$ cat config.mk
export PLATFORM = asap7
export DESIGN_NAME = ssc_tx_chan
export DESIGN_NICKNAME = d
export VERILOG_FILES = /design/src/rtl/ssc_pkg.sv /design/src/rtl/ssc_prn_step.sv /design/src/rtl/ssc_sin_rom.sv /design/src/rtl/ssc_tx_chan.sv
export SDC_FILE = /design/constraint.sdc
export NUM_CORES = 2
export LEC_CHECK = 0
export BUFFER_PORTS_ARGS = -buffer_cell BUFx2_ASAP7_75t_R
export CORE_MARGIN = 3
export CORE_UTILIZATION = 35
export CORNER = BC
export DETAILED_ROUTE_END_ITERATION = 10
export SLEW_MARGIN = 20
export SYNTH_ARGS = -nofsm -noshare
export SYNTH_HDL_FRONTEND = slang
export SYNTH_SLANG_ARGS = --single-unit
$ cat constraint.sdc
# times in ps, capacitances in fF
create_clock -name clk -period 1700 [get_ports clk]
set_input_delay 170 -clock clk [delete_from_list [all_inputs] [get_ports clk]]
set_output_delay 170 -clock clk [all_outputs]
set_load 10 [all_outputs]
$ cat src/rtl/ssc_pkg.sv
// Shared definitions for the ssc channels: register offsets, PRN field layout,
// output saturation limits and the register-select type used by the bus decode.
package ssc_pkg;

    localparam logic [15:0] OFF_CTRL = 16'h00;
    localparam logic [15:0] OFF_CADD = 16'h04;
    localparam logic [15:0] OFF_CPH  = 16'h08;
    localparam logic [15:0] OFF_CHF  = 16'h0C;
    localparam logic [15:0] OFF_CHPH = 16'h10;
    localparam logic [15:0] OFF_PRN  = 16'h14;
    localparam logic [15:0] OFF_AMP  = 16'h18;
    localparam logic [15:0] OFF_SCNT = 16'h1C;
    localparam logic [15:0] OFF_ECNT = 16'h20;
    localparam logic [15:0] OFF_STAT = 16'h24;

    localparam int HOB_MSB   = 31;
    localparam int POLY_MSB  = 27;
    localparam int STATE_MSB = 13;
    localparam int HOB_W     = 4;
    localparam int POLY_W    = 14;
    localparam int STATE_W   = 14;

    localparam logic signed [15:0] SAT_HI = 16'sh7FFF;
    localparam logic signed [15:0] SAT_LO = 16'sh8001;

    typedef enum logic [3:0] {
        SEL_CTRL, SEL_CADD, SEL_CPH, SEL_CHF, SEL_CHPH,
        SEL_PRN, SEL_AMP, SEL_SCNT, SEL_ECNT, SEL_STAT, SEL_NONE
    } reg_sel_e;

    // Symmetric clamp so a negated full-scale sample never wraps.
    function automatic logic [15:0] sat16(input logic signed [18:0] v);
        if (v > 19'(SAT_HI)) return SAT_HI;
        if (v < 19'(SAT_LO)) return SAT_LO;
        return 16'(v);
    endfunction

endpackage

$ cat src/rtl/ssc_prn_step.sv
// Combinational PRN LFSR next-state: output bit is state[hob] (0 when hob is
// out of range); that bit is cleared, the state shifts left, and poly is folded in.
module ssc_prn_step
    import ssc_pkg::*;
(
    input  logic [HOB_W-1:0]   hob_i,
    input  logic [POLY_W-1:0]  poly_i,
    input  logic [STATE_W-1:0] state_i,
    output logic [STATE_W-1:0] state_o,
    output logic               bit_o
);

    logic [STATE_W-1:0] mask;

    always_comb begin
        // hob of 14/15 shifts the mask out entirely, giving a zero bit and no clear.
        mask    = STATE_W'(1) << hob_i;
        bit_o   = |(state_i & mask);
        state_o = ((state_i & ~mask) << 1) ^ (bit_o ? poly_i : '0);
    end

endmodule

$ cat src/rtl/ssc_sin_rom.sv
// Quarter-wave sine ROM, one-cycle registered read. Content is the parabolic
// quarter-wave a*(2N-a) scaled so the last entry is 32767 and entry 0 is 0.
module ssc_sin_rom #(
    parameter int AW = 13
) (
    input  logic          clk,
    input  logic          rst,
    input  logic [AW-1:0] addr_i,
    output logic [15:0]   data_o
);

    localparam int SH = 2 * AW - 15;

    logic [AW+1:0]   ax, cx;
    logic [2*AW+3:0] prod;

    always_comb begin
        ax   = {2'b00, addr_i};
        cx   = {1'b1, {(AW + 1){1'b0}}} - ax;
        prod = (2*AW+4)'(ax) * (2*AW+4)'(cx);
    end

    always_ff @(posedge clk or posedge rst) begin
        if (rst) data_o <= '0;
        else     data_o <= 16'(prod >> SH);
    end

endmodule

$ cat src/rtl/ssc_tx_chan.sv
// Spread-spectrum transmit channel: carrier DDS -> quarter-wave sine, BPSK by PRN chip,
// scaled to a 16-bit DAC word. Define SSC_TX_DITHER_EN for the gated 2-bit LFSR dither.
module ssc_tx_chan
    import ssc_pkg::*;
#(
    parameter logic [15:0] BASE   = 16'h0800,
    parameter int          SIN_AW = 13
) (
    input  logic        clk,
    input  logic        rst,
    input  logic [31:0] addr,
    input  logic [31:0] Wdata,
    input  logic        write,
    input  logic        read,
    output logic [31:0] Rdata,
    input  logic        tick,
    output logic [15:0] DAC,
    output logic        pushDAC,
    output logic        epoch
);

    localparam int STAGES = 3;

    reg_sel_e    sel;
    logic [15:0] off;
    logic        unused_addr;

    logic        run_q;
    logic [31:0] cadd_q, cph_q, chf_q, chph_q, prn_q, scnt_q, ecnt_q;
    logic [15:0] amp_q;
    logic        stat_q, rd_stat_q, epoch_q;

    logic               adv, prn_edge, epoch_set, ctrl_b1;
    logic [31:0]        cph_sum, chph_sum;
    logic [STATE_W-1:0] prn_nxt;
    logic               prn_bit;

    logic [STAGES-1:0]        vld_pipe;
    logic [SIN_AW-1:0]        rom_addr;
    logic [15:0]              sv;
    logic                     neg1_q;
    logic signed [15:0]       s2_q;
    logic signed [32:0]       prod;
    logic signed [18:0]       dith, s3_sum;
    logic [15:0]              dac_q;

    assign unused_addr = ^addr[31:16];

    always_comb begin
        off = addr[15:0] - BASE;
        case (off)
            OFF_CTRL: sel = SEL_CTRL;
            OFF_CADD: sel = SEL_CADD;
            OFF_CPH:  sel = SEL_CPH;
            OFF_CHF:  sel = SEL_CHF;
            OFF_CHPH: sel = SEL_CHPH;
            OFF_PRN:  sel = SEL_PRN;
            OFF_AMP:  sel = SEL_AMP;
            OFF_SCNT: sel = SEL_SCNT;
            OFF_ECNT: sel = SEL_ECNT;
            OFF_STAT: sel = SEL_STAT;
            default:  sel = SEL_NONE;
        endcase
    end

    assign adv      = tick && run_q;
    assign cph_sum  = cph_q + cadd_q;
    assign chph_sum = chph_q + chf_q;
    assign prn_edge = adv && chph_sum[31] && !chph_q[31];
    // A PRN write in the step cycle replaces the step, so it cannot raise an epoch.
    assign epoch_set = prn_edge && !(write && sel == SEL_PRN) && (prn_nxt == 14'h0001);

    ssc_prn_step u_prn (
        .hob_i   (prn_q[HOB_MSB -: HOB_W]),
        .poly_i  (prn_q[POLY_MSB -: POLY_W]),
        .state_i (prn_q[STATE_MSB:0]),
        .state_o (prn_nxt),
        .bit_o   (prn_bit)
    );

    always_ff @(posedge clk or posedge rst) begin
        if (rst) begin
            run_q     <= 1'b0;
            cadd_q    <= '0;
            cph_q     <= '0;
            chf_q     <= '0;
            chph_q    <= '0;
            prn_q     <= '0;
            amp_q     <= '0;
            scnt_q    <= '0;
            ecnt_q    <= '0;
            stat_q    <= 1'b0;
            rd_stat_q <= 1'b0;
            epoch_q   <= 1'b0;
        end else begin
            if (write && sel == SEL_CTRL) run_q  <= Wdata[0];
            if (write && sel == SEL_CADD) cadd_q <= Wdata;
            if (write && sel == SEL_CHF)  chf_q  <= Wdata;
            if (write && sel == SEL_AMP)  amp_q  <= Wdata[15:0];

            if (write && sel == SEL_CPH)       cph_q <= Wdata;
            else if (adv)                      cph_q <= cph_sum;
            if (write && sel == SEL_CHPH)      chph_q <= Wdata;
            else if (adv)                      chph_q <= chph_sum;
            if (write && sel == SEL_PRN)       prn_q <= Wdata;
            else if (prn_edge)                 prn_q[STATE_MSB:0] <= prn_nxt;
            if (write && sel == SEL_SCNT)      scnt_q <= Wdata;
            else if (adv)                      scnt_q <= scnt_q + 32'd1;
            if (write && sel == SEL_ECNT)      ecnt_q <= Wdata;
            else if (epoch_set)                ecnt_q <= ecnt_q + 32'd1;

            epoch_q   <= epoch_set;
            rd_stat_q <= read && sel == SEL_STAT;
            if (epoch_set)                                   stat_q <= 1'b1;
            else if (read && sel == SEL_STAT && !rd_stat_q)  stat_q <= 1'b0;
        end
    end

    // Quadrants 1/3 walk the quarter wave backwards; 2/3 flip the sign.
    assign rom_addr = cph_q[30] ? ~cph_q[29 -: SIN_AW] : cph_q[29 -: SIN_AW];

    ssc_sin_rom #(.AW(SIN_AW)) u_rom (
        .clk    (clk),
        .rst    (rst),
        .addr_i (rom_addr),
        .data_o (sv)
    );

`ifdef SSC_TX_DITHER_EN
    logic        dith_en_q;
    logic [15:0] lfsr_q;
    logic [1:0]  d1_q, d2_q;

    always_ff @(posedge clk or posedge rst) begin
        if (rst) begin
            dith_en_q <= 1'b0;
            lfsr_q    <= 16'hACE1;
            d1_q      <= '0;
            d2_q      <= '0;
        end else begin
            if (write && sel == SEL_CTRL) dith_en_q <= Wdata[1];
            if (tick) lfsr_q <= {1'b0, lfsr_q[15:1]} ^ (lfsr_q[0] ? 16'hB400 : 16'h0000);
            if (adv) d1_q <= dith_en_q ? lfsr_q[1:0] : 2'b00;
            if (vld_pipe[0]) d2_q <= d1_q;
        end
    end

    assign ctrl_b1 = dith_en_q;
    assign dith    = 19'($signed(d2_q));
`else
    assign ctrl_b1 = 1'b0;
    assign dith    = '0;
`endif

    assign prod   = 33'(s2_q) * 33'($signed({1'b0, amp_q}));
    assign s3_sum = 19'(prod >>> 15) + dith;

    always_ff @(posedge clk or posedge rst) begin
        if (rst) begin
            vld_pipe <= '0;
            neg1_q   <= 1'b0;
            s2_q     <= '0;
            dac_q    <= '0;
        end else begin
            vld_pipe <= {vld_pipe[STAGES-2:0], adv};
            if (adv)         neg1_q <= cph_q[31] ^ prn_bit;
            if (vld_pipe[0]) s2_q   <= neg1_q ? -$signed(sv) : $signed(sv);
            if (vld_pipe[1]) dac_q  <= sat16(s3_sum);
        end
    end

    assign DAC     = dac_q;
    assign pushDAC = vld_pipe[STAGES-1];
    assign epoch   = epoch_q;

    always_comb begin
        Rdata = '0;
        if (read) begin
            case (sel)
                SEL_CTRL: Rdata = {30'b0, ctrl_b1, run_q};
                SEL_CADD: Rdata = cadd_q;
                SEL_CPH:  Rdata = cph_q;
                SEL_CHF:  Rdata = chf_q;
                SEL_CHPH: Rdata = chph_q;
                SEL_PRN:  Rdata = prn_q;
                SEL_AMP:  Rdata = {16'b0, amp_q};
                SEL_SCNT: Rdata = scnt_q;
                SEL_ECNT: Rdata = ecnt_q;
                SEL_STAT: Rdata = {31'b0, stat_q};
                default:  Rdata = '0;
            endcase
        end
    end

endmodule

# [Word level (Yosys, flattened, before mapping)]
# Index checks and enable logic that the tools add are counted.
[word_totals] word_cells=110 in_bits=69 out_inout_bits=50 register_bits=296
[classes] muxes=27 reduce_logical=28 order_cmp=2 shifts=1 add_sub_neg=7 mul=2 bitwise=6 n_eq_ne=19
[ops] operator="32-bit case mux with 10 select lines" count=1
[ops] operator="32-bit 2-to-1 mux" count=9
[ops] operator="16-bit 2-to-1 mux" count=5
[ops] operator="32-bit by 1-bit adder with 32-bit output, second input constant" count=2
[ops] operator="32-bit adder" count=2
[ops] operator="16-bit by 5-bit equality test with 1-bit output, second input constant" count=4
[ops] operator="14-bit 2-to-1 mux" count=3
[ops] operator="4-bit case mux with 10 select lines" count=1
[ops] operator="16-bit by 17-bit multiplier with 33-bit output" count=1
[ops] operator="16-bit by 4-bit equality test with 1-bit output, second input constant" count=2
[ops] operator="16-bit by 6-bit equality test with 1-bit output, second input constant" count=2
[ops] operator="13-bit by 15-bit multiplier with 27-bit output" count=1
[ops] operator="13-bit NOT" count=2
[ops] operator="18-bit by 16-bit > comparator with 1-bit output, second input constant" count=1
[ops] operator="18-bit by 16-bit less-than comparator with 1-bit output, second input constant" count=1
[ops] operator="16-bit by 3-bit equality test with 1-bit output, second input constant" count=1
[ops] operator="4-bit by 3-bit equality test with 1-bit output, second input constant" count=4
[ops] operator="1-bit logical AND" count=16
[ops] operator="16-bit zero test" count=1
[ops] operator="16-bit negator" count=1
[ops] operator="16-bit by 12-bit subtractor with 16-bit output, second input constant" count=1
[ops] operator="15-bit by 13-bit subtractor with 15-bit output, first input constant" count=1
[ops] operator="14-bit bitwise AND" count=1
[ops] operator="14-bit by 1-bit equality test with 1-bit output, second input constant" count=1
[ops] operator="13 further kinds" count=28

# [Depth between registers and ports, before layout]
[depth] depth_word=10 depth_mapped=29 depth_no_buf=26

# [Hierarchy]
# Synthesis repeated with hierarchy kept, for this count alone.
[hier_totals] cells_unflattened=4183 hier_area_um2=509.527
[modules_own_cells] module="ssc_tx_chan" area_per_inst_um2=418.154 n_inst=1 seq_area_each_um2=106.142 cells_per_inst=3360
[modules_own_cells] module="ssc_sin_rom" area_per_inst_um2=82.450 n_inst=1 seq_area_each_um2=5.686 cells_per_inst=743
[modules_own_cells] module="ssc_prn_step" area_per_inst_um2=8.923 n_inst=1 seq_area_each_um2=0.000 cells_per_inst=80

# [Worst setup path before layout]
# OpenSTA, ideal clock, no wires.
[synth_path] path_type="register to register" startpoint="register cph_q[21]" endpoint="register u_rom.data_o[10]" required_ps=1684.9 path_buffers=3 setup_time_ps=15.1 path_stages_with_launch=29 arrival_time_ps=732.0 setup_slack_ps=953.0 synth_period_minus_slack_ps=747.0 cell_sequence="DFFASRHQNx1 BUFx6f BUFx2 OR4x1 OAI22x1 AND4x1 AND2x2 AND4x1 XNOR2x2 BUFx2 AND2x2 FAx1 INVx1 FAx1 INVx1 FAx1 INVx1 FAx1 INVx1 FAx1 OA211x2 AO21x1 OR4x1 OA211x2 AO21x1 OR4x1 OA211x2 OA22x2 XNOR2x1"
[synth_between] elab_chain_cells=4
[synth_rtl] element="from (decl)" line_no="ssc_tx_chan.sv:29" text="logic [31:0] cadd_q, cph_q, chf_q, chph_q, prn_q, scnt_q, ecnt_q;"
[synth_rtl] element="from (signal assigned)" line_no="ssc_tx_chan.sv:101" text="if (write && sel == SEL_CPH) cph_q <= Wdata;"
[synth_rtl] element="from (signal assigned)" line_no="ssc_tx_chan.sv:102" text="else if (adv) cph_q <= cph_sum;"
[synth_rtl] element="13-bit NOT" line_no="ssc_tx_chan.sv:120" text="assign rom_addr = cph_q[30] ? ~cph_q[29 -: SIN_AW] : cph_q[29 -: SIN_AW];"
[synth_rtl] element="13-bit 2-to-1 mux (*)" line_no="ssc_tx_chan.sv:120"
[synth_rtl] element="15-bit by 13-bit subtractor with 15-bit output" line_no="ssc_sin_rom.sv:19" text="cx = {1'b1, {(AW + 1){1'b0}}} - ax;"
[synth_rtl] element="13-bit by 15-bit multiplier with 27-bit output (*)" line_no="ssc_sin_rom.sv:20" text="prod = (2*AW+4)'(ax) * (2*AW+4)'(cx);"
[synth_rtl] element="via u_rom.prod[21]" line_no="ssc_sin_rom.sv:15" text="logic [2*AW+3:0] prod;"
[synth_rtl] element="to (signal assigned)" line_no="ssc_sin_rom.sv:25" text="else data_o <= 16'(prod >> SH);"
[synth_rtl] element="to (decl)" line_no="ssc_sin_rom.sv:9" text="output logic [15:0] data_o"
# The timed path passes the listed nets; every way through them passes the cells marked *.
# A chain may end at the register's enable or synchronous reset.

# [Worst setup path in the final report]
[layout_path] startpoint="register cph_q[18]" endpoint="register u_rom.data_o[14]"
# The elaborated chain is that of the path after synthesis.

==> out/metrics.yaml <==
critical_path:
  r2r_setup_slack_ps: 846
  reg2regPathDepth: 24
  crit_start: "cph_q[18]$_DFFE_PP0P_"
  arrival_ps: 908
  crit_path_cell_trace: "OR4x1 > OAI22x1 > AND4x1 > AND2x2 > AND4x1 > XNOR2x2 > AND2x2 > FAx1 > XOR2x2 > FAx1 > INVx1 > FAx1 > INVx1 > FAx1 > XOR2x2 > NAND2x1 > OR3x1 > OR3x1 > AO21x1 > OA211x2 > OR3x1 > AO221x1 > OR2x2 > NAND2x1"
  critPathRequiredTime_ps: 1754
  worst_path_max_delay_cell: "DFFASRHQNx1"
  crit_fanout: 27
  critPathMostFrequentCell: "FAx1"
  critPathBufInv: 2
  r2r_start: "cph_q[18]$_DFFE_PP0P_"
  rr_endpoint: "u_rom.data_o[14]$_DFF_PP0_"
  crit_path_max_incr_delay_ps: 106
  crit_end: "u_rom.data_o[14]$_DFF_PP0_"
  cp-end-kind: "flop"
  path_depth: 24
  cp-start-kind: "flop"
  crit_type: "reg -> reg"
  path_delay_family: "simple AND/OR/NAND/NOR gates"
clock_tree:
  cts_buffers: 18
  postCtsHoldBufs: 0
  clk_pin_slew_ps: 15
  clk_latency_ps: 73
  cts_setup_buffers: 0
  cts_resized: 0
  cts-root-buf: "BUFx8"
  cts_tree: "done"
  clkSinkCount: 296
  clk_path_buf_depth: 3
  htree_num_levels: 1
grt:
  overflow: 0
  grtUsageTotal_pct: 7.245
  grt_max_degree: 101
  grt_pass1_wl_mm: 18.46
  grt_pass1_vias: 32600
yosys:
  synth_common_cells: "INVx1, NOR2x1, DFFASRHQNx1"
  synth-seq-cells: 296
  yosysTopAreaCell: "DFFASRHQNx1"
  yosysWarnings: 1
  yosys-top-cells-area: "DFFASRHQNx1, FAx1, XNOR2x2, NOR2x1, INVx1"
  yosys.area.top_type_share_pct: 21.85
  ys.flop_type: "DFFASRHQNx1"
  synth_most_common_cell: "INVx1"
  ys_types: 53
  syn_avg_cell_area_sq_um: 0.1238
  async_flop_share_pct: 100.0
  seq_area_frac_synth_pct: 21.85
  post_synth_instance_area_sq_um: 513.4
  netlist_instances: 4148
layout:
  fillers: 7041
  drive_above_1_share_pct: 33.94
  nets: 4655
  multi_input_area_sq_um: 352.5
  diodes: 0
  layout.area.seq_sq_um: 112.2
  area_delta_synth_final_pct: 3.524
detailed_routing:
  drtPass1Iterations: 5
  vias_per_cell: 7.879
  drtIter0Drc: 1076
  wl_per_cell_microns: 2.617
  drcViolationCount: 0
  wl_m3_mm: 5.986
  route.m4.wl_mm: 1.191
  wl_m2_mm: 4.681
  wl_mm: 12.19
  ant_nets: 0
  vias: 36700
placement:
  dp_hpwl_mm: 9.063
  gp_congestion: 0.5876
  port_buffers: 102
timing:
  rsz0062_at_grt: "no"
  worst_pin_slew_ps: 259.1
  min_period_ps: 853.6
  min_period_over_period_pct: 50.21
  fmax_mhz: 1172
  setup_viol: 0
  finalHoldViolations: 0
  skew_ps: 9.780
  slew_headroom_pct: 19.03
  tns_ps: 0
  report.final.slew_viol_count: 0
floorplan:
  die_y_microns: 44.30
  core_area_sq_um: 1445
  die_area_sq_um: 1962
  fp-row-count: 140
  floorplan.initialDensity_pct: 35.53
  num_io_pins: 119
  dieWidth_microns: 44.30
min_path:
  hold_class: "reg -> reg"
  holdPathStages: 2
flow_run:
  max-cap-violations: 0
run_status:
  status: "completed"
-- state kept, by name, summed over array words and instances (netlist names), 3 cells and up --
name and cells:
chf_q 32, DAC 16, prn_q 32, vld_pipe 3, u_rom.data_o 16, amp_q 16
ecnt_q 32, chph_q 32, cph_q 32, s2_q 16, cadd_q 32, scnt_q 32
-- final cells by class --
cell class | count | share of cell area [%]
timing repair buffer | 117 | 1.712
clock buffer | 26 | 1.287
multi-input combinational | 2950 | 66.32
sequential | 296 | 21.11
tie | 296 | 2.436
tap | 351 | 1.926
clock inverter | 4 | 0.1125
inverter | 618 | 5.094
-- cell usage in the layout, fill, tap and decap left out, drive strengths merged, types with 52 or more instances in the layout --
| cell | instances |
|---|---|
| OA21 | 213 |
| XNOR2 | 245 |
| OA211 | 117 |
| AND2 | 249 |
| FA | 289 |
| DFFASRHQN | 296 |
| OA222 | 55 |
| OAI21 | 52 |
| BUF | 143 |
| MAJ | 105 |
| TIEHI | 296 |
| NOR2 | 351 |
| AND3 | 118 |
| OR3 | 139 |
| NAND2 | 222 |
| INV | 621 |
| AO21 | 257 |
| XOR2 | 153 |
| OR2 | 111 |
-- tightest hold or removal path, stage by stage (launching register included) --
cell	delay (ps)
DFFASRHQNx1	39
AO21x1	13
NAND2x1	5
-- metrics by stage --
stage / util, % / area [sq um] / setup WS, ps / hold slack [ps] / cells
6_report: 36.78 / 531.5 / 846.4 / 37.89 / 4658
5_1_grt: 36.78 / 531.5 / 811.9 / 39.12 / 4658
4_1_cts: 36.76 / 531.2 / 849.7 / 35.75 / 4657
3_5_place_dp: 36.24 / 523.8 / 854.7 / 39.02 / 4627
3_3_place_gp: 36.24 / 523.8 / 862.6 / 38.96 / 4627
2_1_floorplan: - / 526.3 / 953.0 / 37.30 / 4443
-- kinds of logic after synthesis --
| logic type | share of synthesized area, % |
|---|---|
| AOI/OAI and AO/OA | 19.28 |
| DFF | 21.85 |
| and+or+nand+nor | 22.74 |
| buffers and inverters | 9.491 |
| xor gates and xnor gates | 12.44 |
| other | 0.008519 |
| adders and majority gates | 14.17 |
-- how the worst min path moves through the flow --
| stage | endpoint | slack [ps] | start |
|---|---|---|---|
| floorplan | DAC[0]$_DFFE_PP0P_ | 37 | DAC[0]$_DFFE_PP0P_ |
| global placement | DAC[0]$_DFFE_PP0P_ | 39 | DAC[0]$_DFFE_PP0P_ |
| detailed placement | DAC[0]$_DFFE_PP0P_ | 39 | DAC[0]$_DFFE_PP0P_ |
| CTS | stat_q$_DFFE_PP0P_ | 36 | rd_stat_q$_DFF_PP0_ |
| global route | stat_q$_DFFE_PP0P_ | 39 | rd_stat_q$_DFF_PP0_ |
| finish | stat_q$_DFFE_PP0P_ | 38 | rd_stat_q$_DFF_PP0_ |
-- per-layer routing --
layer,up-vias,track usage (%)
M7,-,0
M6,0,0
M5,4,1.087
M4,147,1.302
M3,2156,14.88
M2,21510,17.79
M1,12880,-
Power is not shown: default switching activity piles up to over one toggle a cycle in this logic, so the estimate is an artifact.
